==> src/rtl/alarm_core_nzone.sv <==
// alarm_core_nzone: N-zone anti-theft alarm controller.
// Seconds prescaler, countdown timer and latched trip-zone report.
module alarm_core_nzone #(
  parameter int                 N_ZONES      = 2,
  parameter int                 TW           = 4,
  parameter int                 CLK_PER_SEC  = 50000000,
  parameter logic [N_ZONES-1:0] INSTANT_MASK = '0
) (
  input  logic               clock,
  input  logic               reset,
  input  logic               ignition,
  input  logic [N_ZONES-1:0] zone_open,
  input  logic               disarm_req,
  input  logic               reprogram,
  input  logic [TW-1:0]      t_arm_delay,
  input  logic [TW-1:0]      t_entry_delay,
  input  logic [TW-1:0]      t_alarm_on,
  output logic [1:0]         state,
  output logic               status,
  output logic               siren_enable,
  output logic [N_ZONES-1:0] trip_zone,
  output logic               sec_tick
);

  typedef enum logic [1:0] {
    ARMED    = 2'd0,
    DISARMED = 2'd1,
    TRIGGER  = 2'd2,
    ON       = 2'd3
  } st_t;

  localparam int PW = (CLK_PER_SEC > 1) ? $clog2(CLK_PER_SEC) : 1;
  localparam logic [PW-1:0] PSC_MAX = PW'(CLK_PER_SEC - 1);

  st_t          st;
  logic [PW-1:0] psc;
  logic [TW-1:0] tmr;
  logic          arm_pending;
  logic          drv_seen;
  logic          zprev;

  logic          any_open;
  logic          inst_open;
  logic          rise0;
  logic          fall0;
  logic          tmr_zero;
  logic          expired;
  logic          ld;
  logic [TW-1:0] ld_val;

  assign state     = st;
  assign sec_tick  = (psc == PSC_MAX);
  assign any_open  = |zone_open;
  assign inst_open = |(zone_open & INSTANT_MASK);
  assign rise0     = zone_open[0] & ~zprev;
  assign fall0     = ~zone_open[0] & zprev;
  assign tmr_zero  = (tmr == '0);
  assign expired   = tmr_zero & ~ld;

  // Decide whether the timer is (re)loaded this cycle and with what.
  always_comb begin
    ld     = 1'b0;
    ld_val = '0;
    if (!reset && !disarm_req) begin
      if (reprogram) begin
        ld = 1'b1;
      end else begin
        case (st)
          ARMED: begin
            if (any_open) begin
              ld     = 1'b1;
              ld_val = inst_open ? t_alarm_on : t_entry_delay;
            end
          end
          TRIGGER: begin
            if (!ignition && (inst_open || tmr_zero)) begin
              ld     = 1'b1;
              ld_val = t_alarm_on;
            end
          end
          ON: begin
            if (any_open) begin
              ld     = 1'b1;
              ld_val = t_alarm_on;
            end
          end
          DISARMED: begin
            if (!ignition &&
                ((fall0 && drv_seen) ||
                 (arm_pending && any_open))) begin
              ld     = 1'b1;
              ld_val = t_arm_delay;
            end
          end
          default: ;
        endcase
      end
    end
  end

  // Prescaler, timer, state machine and registered outputs.
  always_ff @(posedge clock) begin
    if (reset) begin
      st           <= ARMED;
      status       <= 1'b0;
      siren_enable <= 1'b0;
      trip_zone    <= '0;
      psc          <= '0;
      tmr          <= '0;
      arm_pending  <= 1'b0;
      drv_seen     <= 1'b0;
      zprev        <= 1'b0;
    end else begin
      zprev <= zone_open[0];

      if (ld || sec_tick) psc <= '0;
      else                psc <= psc + PW'(1);

      if (ld)
        tmr <= ld_val;
      else if (sec_tick && !tmr_zero)
        tmr <= tmr - TW'(1);

      if (disarm_req) begin
        st           <= DISARMED;
        arm_pending  <= 1'b0;
        drv_seen     <= 1'b0;
        trip_zone    <= '0;
        status       <= 1'b0;
        siren_enable <= 1'b0;
      end else if (reprogram) begin
        st           <= ARMED;
        arm_pending  <= 1'b0;
        drv_seen     <= 1'b0;
        status       <= 1'b0;
        siren_enable <= 1'b0;
      end else begin
        case (st)
          ARMED: begin
            if (any_open) begin
              trip_zone <= zone_open;
              status    <= 1'b1;
              if (inst_open) begin
                st           <= ON;
                siren_enable <= 1'b1;
              end else begin
                st <= TRIGGER;
              end
            end else if (sec_tick) begin
              status <= ~status;
            end
          end
          TRIGGER: begin
            if (ignition) begin
              st     <= DISARMED;
              status <= 1'b0;
            end else begin
              trip_zone <= trip_zone | zone_open;
              status    <= 1'b1;
              if (inst_open || tmr_zero) begin
                st           <= ON;
                siren_enable <= 1'b1;
              end
            end
          end
          ON: begin
            siren_enable <= 1'b1;
            status       <= sec_tick ? ~status : 1'b1;
            if (!any_open && expired) begin
              st           <= ARMED;
              siren_enable <= 1'b0;
              status       <= 1'b0;
            end
          end
          DISARMED: begin
            status <= 1'b0;
            if (ignition) begin
              arm_pending <= 1'b0;
              drv_seen    <= 1'b0;
            end else begin
              if (rise0)
                drv_seen <= 1'b1;
              if (fall0 && drv_seen)
                arm_pending <= 1'b1;
              if (arm_pending && !any_open && expired) begin
                st          <= ARMED;
                arm_pending <= 1'b0;
                drv_seen    <= 1'b0;
                trip_zone   <= '0;
              end
            end
          end
          default: ;
        endcase
      end
    end
  end

endmodule

==> config.mk <==
export PLATFORM = asap7
export DESIGN_NAME = alarm_core_nzone
export DESIGN_NICKNAME = d
export VERILOG_FILES = /design/src/rtl/alarm_core_nzone.sv
export SDC_FILE = /design/constraint.sdc
export NUM_CORES = 1
export LEC_CHECK = 0
export BUFFER_PORTS_ARGS = -buffer_cell BUFx2_ASAP7_75t_R
export CELL_PAD_IN_SITES_DETAIL_PLACEMENT = 1
export CELL_PAD_IN_SITES_GLOBAL_PLACEMENT = 1
export CORE_UTILIZATION = 40
export CORNER = TC
export CTS_BUF_LIST = BUFx8_ASAP7_75t_R BUFx16f_ASAP7_75t_R
export DETAILED_ROUTE_END_ITERATION = 7
export PLACE_DENSITY_LB_ADDON = 0.15
export SLEW_MARGIN = 15
export SYNTH_ARGS = -nofsm -noshare
export SYNTH_HDL_FRONTEND = slang
export SYNTH_SLANG_ARGS = --single-unit
==> constraint.sdc <==
# times in ps, capacitances in fF
create_clock -name clock -period 520 [get_ports clock]
set_input_delay 26 -clock clock [delete_from_list [all_inputs] [get_ports clock]]
set_output_delay 26 -clock clock [all_outputs]
set_load 1 [all_outputs]
==> summary.txt, run 1 <==
Outcome
  – Status: complete, no violations

Cells and area
  – Post-layout nets: roughly 300
  – Finished Cell Area: 35.7 um2
  – Share of layout cells above drive strength 1: 0.298
  – Ant diodes: 0
  – Final core utilization: 0.470
  – Sequential cell area: 11.4 um2
  – Area of the multi-input gates: about 18 um2
  – # fillers: 529
  – Area Overhead vs Synth: 14.2%

Power and ir drop
  – Part of the power in registers: 0.500
  – Switching power: 49.1 uW
  – Logic pwr share: 0.134
  – Sw frac: 0.262
  – P_int: 138 uW
  – Leak: 0.0307 uW
  – Total power: 187 uW
  – Pwr dens: between 5000 and 6000 mW/mm2
  – Worst vdd ir: 1570 uV
  – Clock power frac: 0.366

Timing
  – Fmax: approximately 2600 MHz
  – Max_slew headroom: 0.685
  – Setup TNS Final: 0 ps
  – RSZ-0062 raised after global routing: false
  – Crit path time final: slightly below 400 ps
  – Final setup fails: 0
  – Hold Violations, Final: 0
  – Slew Limit Fails: 0
  – Fin crit share: 0.753
  – Slew @ Worst Pin: about 100 ps
  – Worst Clk Skew: 2.89 ps

Setup path
  – Reg-to-Reg Start: state[0]$_SDFFE_PP0P_
  – Slowest Stage Delay on Critical Path: 94 ps
  – CP startpoint kind: flop
  – Crit Path Max Fanout: 14
  – Slowest cell on crit path: DFFHQNx1
  – WP data required: around 560 ps
  – Crit end category: flop
  – Cells along the critical path: INVx1 -> AND3x1 -> AO32x1 -> NOR2x1 -> AND3x1 -> BUFx3 -> AND3x1
  – Kind of critical path: reg2reg
  – Most frequent CP cell: AND3x1
  – CP startpoint: state[0]$_SDFFE_PP0P_
  – Cell count of the worst reg-to-reg path: 7
  – Critical Path AT: ~430 ps

Placed design
  – Post-placement cell area: 34.5 um2
  – DP HPWL: 470 um
  – GPL Wtd Cong: between 0.5 and 0.6
  – Count of input and output buffers: 25

Drt
  – M4 WL post-DR: 24 um
  – Routed WL per cell: 1.78 um
  – 1st-pass router iterations: 4
  – DR vias/cell: 6.56
  – Routed length on M2: between 200 and 300 um
  – M3 WL: 306 um
  – WL final: 603 um
  – Final ANT Viol Nets: 0
  – DRC Markers: 0
  – Vias: 2,224
  – Drt initial violations: 56

Synthesis
  – Top cell type's share of synthesized area: 0.364
  – Most instantiated library cell after synthesis: DFFHQNx1
  – Cells after Synth: roughly 250
  – Yosys cell types: 28
  – Register area share after synthesis: 0.364
  – Async SR Flop Fraction: 0
  – Dominant cells by area after synthesis: DFFHQNx1 36%, AND3x1 7.8%, NAND2x1 5.6%
  – Main synth FF type: DFFHQNx1
  – Synth Register Bits: 39
  – Synthesized net count: 266
  – Post-synth top cells: 39 x DFFHQNx1, 28 x AND3x1, 22 x INVx1
  – Synth area leader: DFFHQNx1
  – Yosys warnings: 1
  – Mapped Area: ~31 um2
  – Syn Area/Cell: 0.127 um2

Floorplanning
  – Row count: 32
  – Starting Density: 0.411
  – I/O Pins: 26
  – Die Ht: 10.8 um
  – Die ar.: roughly 120 um2
  – Core ar.: 76.0 um2
  – Die X: 10.8 um

CTS
  – Clk buf depth: 2
  – Worst-Skew Late Latency: 49 ps
  – Root Buffer: BUFx8
  – TritonCTS clock tree: done
  – Sink Count: 39
  – Clock transition at path regs: 17 ps
  – Number of CTS-inserted buffers: 5
  – H-tree levels: 2
  – Post-CTS Setup Bufs: 0

GRT
  – M2 Use GR: 0.136
  – Most Crowded Layer GR: M2
  – Vias in the first global route: 2,254
  – M4 Usage GRT: 0.0194
  – First-pass GRT wire length: 1010 um
  – Largest net degree at the start of global routing: 15
  – Gr ovfl total: 0
  – GRT Resource Usage Total: 0.0642
  – M3 Resource Use GR: 0.134

Hold path
  – Hold crit path type: in2reg
  – Hold Path Cell Cnt: 2
  – Hold Path Origin: zone_open[0]

Job
  – Maxcap violations: 0
[registers in the layout, indices dropped and copies added (netlist names)]
| signal | cells |
|---|---|
| state | 2 |
| siren_enable | 1 |
| trip_zone | 2 |
| zprev | 1 |
| tmr | 4 |
| status | 1 |
| arm_pending | 1 |
| psc | 26 |
| drv_seen | 1 |
[repair_timing]
item / 4_1_cts / 5_1_grt
hold buffers: 1 / 0
hold endpoints to repair: 2 / 0
resized for setup: 0 / 0
[placed cells by master, fill, tap and decap left out]
| cell | count |
|---|---|
| OR4x2 | 1 |
| NAND3x1 | 1 |
| AO21x1 | 9 |
| AO32x1 | 4 |
| OAI21x1 | 11 |
| INVx3 | 1 |
| AND2x4 | 1 |
| BUFx2 | 26 |
| OAI22x1 | 1 |
| AO221x1 | 6 |
| AOI211x1 | 4 |
| INVx5 | 1 |
| OR4x1 | 9 |
| OR3x1 | 17 |
| BUFx8 | 5 |
| XOR2x2 | 6 |
| INVx1 | 22 |
| OA211x2 | 4 |
| OR5x1 | 5 |
| AND2x2 | 15 |
| OA31x2 | 1 |
| BUFx3 | 1 |
| OA21x2 | 6 |
| NAND2x1 | 20 |
| NOR2x1 | 4 |
| OR2x2 | 12 |
| XNOR2x2 | 1 |
| INVx2 | 1 |
| AOI21x1 | 6 |
| DFFHQNx1 | 39 |
| AND4x1 | 7 |
| AND3x1 | 28 |
[critical path, delay by kind of cell (launching register included)]
kind	cells	cell delay (ps)
simple gates	4	150
compound gates	1	38
flops	1	94
buf+inv	2	94
[logic make-up (layout without fill, tap and decap cells)]
family	Yosys count	count (layout)	synth area share
compound gates	52	52	0.200
xor+xnor	7	7	0.0359
buf+inv	29	57	0.0476
flops	39	39	0.364
simple gates	120	120	0.353
[power groups by stage]
stage	logic (uW)	registers, uW	clock network, uW
after floorplan	20.4	95.9	0
after global placement	25.1	96.7	0
after detailed placement	25.1	96.8	0
after CTS	25.4	93.8	69.8
after global routing	26.5	93.7	72.5
final	25.2	93.7	68.5
[through the flow]
| stage | hold WS, ps | setup WS [ps] | cells |
|---|---|---|---|
| floorplan | 32.0 | 167 | 247 |
| global placement | 50.1 | 133 | 330 |
| detailed placement | 50.0 | 124 | 330 |
| CTS | 5.57 | 127 | 339 |
| global route | 6.09 | 113 | 339 |
| finish | 6.26 | 129 | 339 |
[layer usage]
metal  vias to the layer above  part of all wire
M5                           0             0.035
M6                           0                 0
M3                          53              0.51
M1                         942                 -
M4                          22             0.040
M2                        1207              0.41
M7                           -                 0
[final timing paths]
kind,slack [ps],to
worst max register to register,129,psc[15]$_SDFF_PP0_
worst min register to register,53,drv_seen$_SDFFE_PP0P_
worst max-delay path,129,psc[15]$_SDFF_PP0_
worst min-delay path,6,zprev$_SDFF_PP0_
[area by class of cell]
cell class                 count  share of cell area
multi-input combinational    179               0.516
sequential                    39               0.318
timing repair buffer          27              0.0555
tap                           64              0.0523
inverter                      22              0.0269
clock buffer                   5              0.0245
clock inverter                 3             0.00653
No activity file was read; power rests on OpenSTA's default activity.
==> run 2, diff against run 1 <==
--- a/config.mk
+++ b/config.mk
@@ -5,6 +5,7 @@
 export SDC_FILE = /design/constraint.sdc
 export NUM_CORES = 1
 export LEC_CHECK = 0
+export ABC_AREA = 1
 export BUFFER_PORTS_ARGS = -buffer_cell BUFx2_ASAP7_75t_R
 export CELL_PAD_IN_SITES_DETAIL_PLACEMENT = 1
 export CELL_PAD_IN_SITES_GLOBAL_PLACEMENT = 1
==> constraint.sdc (replaced) <==
# times in ps, capacitances in fF
create_clock -name clock -period 330 [get_ports clock]
set_input_delay 16.5 -clock clock [delete_from_list [all_inputs] [get_ports clock]]
set_output_delay 16.5 -clock clock [all_outputs]
set_load 1 [all_outputs]
==> run 2 against run 1 <==
Power is 82% higher. Critical path type unchanged. Clock power is 110% higher. Sequential cell count stayed put. Core utilization is 1.8 points higher. Final area is 18% higher. Largest power group unchanged. Highest routed layer unchanged.
==> summary.txt, run 2 <==
Outcome
  – Status: complete, no violations

Timing
  – Final setup fails: 0
  – Slew @ Worst Pin: 75.3 ps
  – Worst Clk Skew: approximately 2.8 ps
  – Slew Limit Fails: 0
  – Max_slew headroom: 0.765
  – RSZ-0062 raised after global routing: false
  – Crit path time final: around 320 ps
  – Setup TNS Final: 0 ps
  – Hold Violations, Final: 0
  – Setup ws final: 14.3 ps
  – Fin crit share: 0.957
  – Fmax: 3170 MHz

Placed design
  – Post-placement cell area: 39.5 um2
  – GPL Wtd Cong: 0.529
  – Count of input and output buffers: 25
  – DP Worst Slack: -0.538 ps
  – DP HPWL: 512 um

Cells and area
  – Post-layout nets: 352
  – Ant diodes: 0
  – Number of flip-flops in the largest register: 26
  – Final core utilization: 0.487
  – # fillers: 621
  – Biggest regs: psc: 26 flops, tmr: 4 flops
  – Most common cell after layout, fill and taps aside: INVx1
  – Biggest register: psc
  – Area Overhead vs Synth: 17.7%
  – Share of layout cells above drive strength 1: 0.326
  – Most frequent cells in the layout: 45 x INVx1, 37 x DFFHQNx1, 31 x NOR2x1, 27 x BUFx2, 20 x NAND2x1
  – Finished Cell Area: 42.3 um2

Drt
  – DR vias/cell: slightly above 6
  – Drt initial violations: 41
  – M3 WL: approximately 340 um
  – WL final: ~650 um
  – M4 WL post-DR: roughly 37 um
  – Vias: 2,446
  – DR top layer: M5
  – Routed length on M2: between 200 and 300 um
  – DRC Markers: 0
  – Routed WL per cell: 1.62 um
  – Final ANT Viol Nets: 0
  – 1st-pass router iterations: 3

Synthesis
  – Async SR Flop Fraction: 0
  – Post-synth top cells: 45 x INVx1, 39 x DFFHQNx1, 32 x NOR2x1
  – Mapped Area: about 36 um2
  – Top cell type's share of synthesized area: 0.317
  – Yosys warnings: 1
  – Dominant cells by area after synthesis: DFFHQNx1 32%, NOR2x1 7.8%, AOI21x1 5.8%
  – Main synth FF type: DFFHQNx1
  – Synth area leader: DFFHQNx1
  – Yosys cell types: 35
  – Synth Register Bits: 39
  – Syn Area/Cell: 0.125 um2
  – Register area share after synthesis: 0.317
  – Cells after Synth: 288
  – Synthesized net count: 307
  – Most instantiated library cell after synthesis: INVx1

Setup path
  – Critical Path AT: 352 ps
  – CP startpoint kind: flop
  – Cell count of the worst reg-to-reg path: 10
  – R2R setup slack: 14 ps
  – Crit end category: flop
  – Critical Path Sink: psc[16]$_SDFF_PP0_
  – CP startpoint: psc[1]$_SDFF_PP0_
  – RR Endpoint: psc[16]$_SDFF_PP0_
  – Reg-to-Reg Start: psc[1]$_SDFF_PP0_
  – Kind of critical path: reg2reg
  – Crit Path Max Fanout: 12
  – WP data required: 366 ps

Floorplanning
  – Die Ht: 11.5 um
  – Starting Density: 0.414
  – Row count: 34
  – I/O Pins: 26
  – Core ar.: ~87 um2
  – Die ar.: 132 um2
  – Die X: 11.5 um

CTS
  – H-tree levels: 2
  – Root Buffer: BUFx8
  – Worst-Skew Late Latency: about 48 ps
  – Number of CTS-inserted buffers: 5
  – Clock transition at path regs: roughly 16 ps
  – Clk buf depth: 2
  – TritonCTS clock tree: done
  – Sink Count: 39

Job
  – Maxcap violations: 0

GRT
  – Gr ovfl total: 0
  – First-pass GRT wire length: 1090 um
  – Largest net degree at the start of global routing: 24
  – Vias in the first global route: approximately 2,500
  – GRT Resource Usage Total: 0.0624

Hold path
  – Hold crit path type: in2reg

Power and ir drop
  – Worst vdd ir: 2710 uV
  – Pwr dens: 8060 mW/mm2
  – Leak: approximately 0.037 uW
  – Total power: 341 uW
## run 2: how the worst min path moves through the flow
stage / end / depth (start not counted) / start / slack [ps]
6_report: zprev$_SDFF_PP0_ / 3 / zone_open[0] / 2
5_1_grt: zprev$_SDFF_PP0_ / 3 / zone_open[0] / 3
4_1_cts: zprev$_SDFF_PP0_ / 3 / zone_open[0] / 2
3_5_place_dp: state[0]$_SDFFE_PP0P_ / 3 / disarm_req / 46
3_3_place_gp: state[0]$_SDFFE_PP0P_ / 3 / disarm_req / 45
2_1_floorplan: state[0]$_SDFFE_PP0P_ / 2 / disarm_req / 22
## run 2: kinds of logic (layout without fill, tap and decap cells)
| kind of cell | Yosys count | count (layout) | synth area share |
|---|---|---|---|
| and+or+nand+nor | 110 | 110 | 0.333 |
| AOI/OAI and AO/OA | 76 | 76 | 0.235 |
| buffers and inverters | 58 | 104 | 0.0929 |
| DFF | 39 | 39 | 0.317 |
| xor gates and xnor gates | 5 | 5 | 0.0223 |
## run 2: what timing repair did
action | 4_1_cts | 5_1_grt
hold endpoints to repair | 2 | 0
setup buffers | 0 | 10
hold buffers | 2 | 0
setup endpoints to repair | 0 | 16
gates resized for setup | 0 | 4
## run 2: per-stage QoR
stage | hold slack [ps] | cells
floorplan | 21.6 | 288
global placement | 45.2 | 381
detailed placement | 46.0 | 381
CTS | 2.14 | 391
global route | 2.87 | 402
finish | 2.26 | 402
## run 2: report_power, final
group          internal, uW  switching [uW]
logic                  21.9            29.3
registers               143            2.86
clock network          92.3            50.7
total                   258            82.9
## run 2: worst max-delay path: stages, from the launching register on
cell and delay (ps):
DFFHQNx1 62, NOR2x2 21, NAND2x2 20, NOR2x2 15
AND3x4 31, NAND3x2 26, INVx4 14, OR3x1 36
BUFx10 30, AO21x1 31, NOR2x2 10
## run 2: area by class of cell
type	instances	area, um2	share of cell area
tap	68	1.98	0.0469
clock buffer	8	1.55	0.0366
timing repair buffer	45	3.67	0.0869
sequential	39	11.4	0.270
multi-input combinational	191	21.3	0.503
inverter	51	2.39	0.0566
## run 2: per-layer routing
metal | vias up | track usage
M1 | 1034 | -
M2 | 1341 | 0.131
M3 | 56 | 0.132
M4 | 15 | 0.0231
M5 | 0 | 0.0155
M6 | 0 | 0
M7 | - | 0
==> run 3, diff against run 2 <==
--- a/config.mk
+++ b/config.mk
@@ -9,7 +9,7 @@
 export BUFFER_PORTS_ARGS = -buffer_cell BUFx2_ASAP7_75t_R
 export CELL_PAD_IN_SITES_DETAIL_PLACEMENT = 1
 export CELL_PAD_IN_SITES_GLOBAL_PLACEMENT = 1
-export CORE_UTILIZATION = 40
+export CORE_UTILIZATION = 47
 export CORNER = TC
 export CTS_BUF_LIST = BUFx8_ASAP7_75t_R BUFx16f_ASAP7_75t_R
 export DETAILED_ROUTE_END_ITERATION = 7
==> constraint.sdc (replaced) <==
# times in ps, capacitances in fF
create_clock -name clock -period 310 [get_ports clock]
set_input_delay 15.5 -clock clock [delete_from_list [all_inputs] [get_ports clock]]
set_output_delay 15.5 -clock clock [all_outputs]
set_load 1 [all_outputs]
==> run 3 against run 2 <==
Sequential cell count stayed put. First-iteration DRC count is 12% higher. Final area is 2.8% higher. Highest routed layer unchanged. Global-route usage is 1.5 points higher. Worst hold slack worse by 0.47 ps. Largest power group unchanged.
==> summary.txt, run 3 (synthesis results as in run 2) <==
Drt
  – Final ANT Viol Nets: 0
  – M3 WL: 383 um
  – Routed length on M2: 262 um
  – DR vias/cell: 6.07
  – WL final: 688 um
  – DRC Markers: 0
  – M4 WL post-DR: 26 um
  – Routed WL per cell: 1.66 um
  – 1st-pass router iterations: 2
  – Vias: 2,515
  – Drt initial violations: 46

Timing
  – Worst Clk Skew: about 3.2 ps
  – Final setup fails: 0
  – RSZ-0062 raised after global routing: true
  – Slew @ Worst Pin: 56.9 ps
  – Max_slew headroom: 0.822
  – Fmax: 3280 MHz
  – Slew Limit Fails: 0
  – Hold Violations, Final: 0
  – Setup TNS Final: 0 ps
  – Crit path time final: between 300 and 400 ps
  – Fin crit share: 0.983

CTS
  – Root Buffer: BUFx8
  – TritonCTS clock tree: done
  – Worst-Skew Late Latency: 49 ps
  – Number of CTS-inserted buffers: 5
  – Clock transition at path regs: 16 ps
  – H-tree levels: 2
  – Clk buf depth: 2
  – Sink Count: 39

Setup path
  – WP data required: 347 ps
  – R2R setup slack: ~5.4 ps
  – RR Endpoint: psc[18]$_SDFF_PP0_
  – CP startpoint kind: flop
  – Cell count of the worst reg-to-reg path: 10
  – Reg-to-Reg Start: psc[1]$_SDFF_PP0_
  – Crit Path Max Fanout: 5
  – Crit end category: flop
  – Critical Path AT: ~340 ps
  – Kind of critical path: reg2reg

Floorplanning
  – Core ar.: roughly 75 um2
  – Die X: 10.7 um
  – Die ar.: 115 um2
  – Die Ht: 10.7 um
  – I/O Pins: 26
  – Starting Density: 0.478
  – Row count: 32

Cells and area
  – Post-layout nets: 368
  – Most frequent cells in the layout: 45 x INVx1, 39 x DFFHQNx1, 30 x NOR2x1, 28 x BUFx3, 27 x BUFx2
  – Biggest register: psc
  – Ant diodes: 0
  – Layout Cells excl Fill: 414
  – Area Overhead vs Synth: 20.9%
  – Final core utilization: 0.578
  – Biggest regs: psc: 26 flops, tmr: 4 flops
  – Share of layout cells above drive strength 1: 0.354
  – Most common cell after layout, fill and taps aside: INVx1
  – Finished Cell Area: 43.4 um2
  – Number of flip-flops in the largest register: 26

Power and ir drop
  – Sw frac: 0.263
  – Part of the power in registers: 0.460
  – Switching power: 88.4 uW
  – Logic pwr share: 0.181
  – Worst vdd ir: about 2500 uV
  – P_int: between 200 and 250 uW
  – Pwr dens: 7750 mW/mm2
  – Leak: 0.0390 uW
  – Clock power frac: 0.358

Placed design
  – GPL Wtd Cong: 0.525
  – Post-placement cell area: 40.7 um2
  – Dpl cells: 390
  – Count of input and output buffers: 25
  – DP HPWL: 554 um

Hold path
  – Hold Path Cell Cnt: 3
  – Hold Path Origin: zone_open[0]
  – Hold crit path type: in2reg
  – Worst Hold End: zprev$_SDFF_PP0_

Job
  – Maxcap violations: 0

Outcome
  – Status: complete, no violations

GRT
  – GRT Resource Usage Total: 0.0771
  – First-pass GRT wire length: between 1000 and 1500 um
  – Largest net degree at the start of global routing: 16
  – Vias in the first global route: 2,584
  – Gr ovfl total: 0
-- run 3: changes by cell type in the layout (fill, tap and decap cells not counted), sizes merged --
cell  before  now
INV       51   53
BUF       53   67
-- run 3: per-layer routing --
metal  track usage  part of all wire  up-vias
M1               -                 -     1066
M2           0.147              0.38     1382
M3           0.181              0.56       50
M4          0.0215             0.038       17
M5          0.0201             0.022        0
M6               0                 0        0
M7               0                 0        -
-- run 3: final cells by class --
| type | count | area [um2] |
|---|---|---|
| Fill cell | 583 | 31.7 |
| Multi-Input combinational cell | 191 | 21.3 |
| Sequential cell | 39 | 11.4 |
| Timing Repair Buffer | 61 | 5.29 |
| Inverter | 51 | 2.39 |
| Tap cell | 64 | 1.87 |
| Clock buffer | 6 | 1.05 |
| Clock inverter | 2 | 0.131 |
-- run 3: per-stage QoR --
step | power [uW] | hold slack [ps] | setup slack, ps
final | 337 | 1.78 | 5.37
after global routing | 346 | 1.33 | -6.96
after CTS | 334 | 1.35 | 3.10
after detailed placement | 215 | 44.4 | 0.819
after global placement | 214 | 43.9 | 3.86
after floorplan | 203 | 20.6 | -12.0
-- run 3: power by group through the flow --
stage / clock network, uW / registers, uW / logic, uW
5_1_grt: 127 / 155 / 63.9
2_1_floorplan: 0 / 160 / 42.9
3_3_place_gp: 0 / 160 / 54.5
6_report: 121 / 155 / 61.0
4_1_cts: 122 / 155 / 56.6
3_5_place_dp: 0 / 160 / 55.0
-- run 3: critical path: stages, from the launching register on --
cell and delay, ps:
DFFHQNx1 63, NOR2x2 18, NAND2x2 21, NOR2x2 14, AND3x4 31, AND3x4 29
NAND2x2 24, NOR2x2 24, NAND2x1 20, XNOR2x2 38, NOR2x1 10
-- run 3: worst max path at each step --
stage	startpoint	to	cells after the start
2_1_floorplan	psc[0]$_SDFF_PP0_	psc[16]$_SDFF_PP0_	11
3_3_place_gp	psc[1]$_SDFF_PP0_	psc[18]$_SDFF_PP0_	10
3_5_place_dp	tmr[0]$_SDFFE_PP0P_	psc[24]$_SDFF_PP0_	10
4_1_cts	psc[1]$_SDFF_PP0_	psc[21]$_SDFF_PP0_	11
5_1_grt	psc[0]$_SDFF_PP0_	psc[18]$_SDFF_PP0_	10
6_report	psc[1]$_SDFF_PP0_	psc[18]$_SDFF_PP0_	10
-- run 3: timing repair --
item / in CTS / in global routing
endpoints found under the setup margin: 2 / 15
hold endpoints to repair: 2 / 0
setup buffers: 1 / 13
hold buffers: 2 / 0
gates resized for setup: 0 / 2
pin swaps: 1 / 8
cloned: 0 / 0
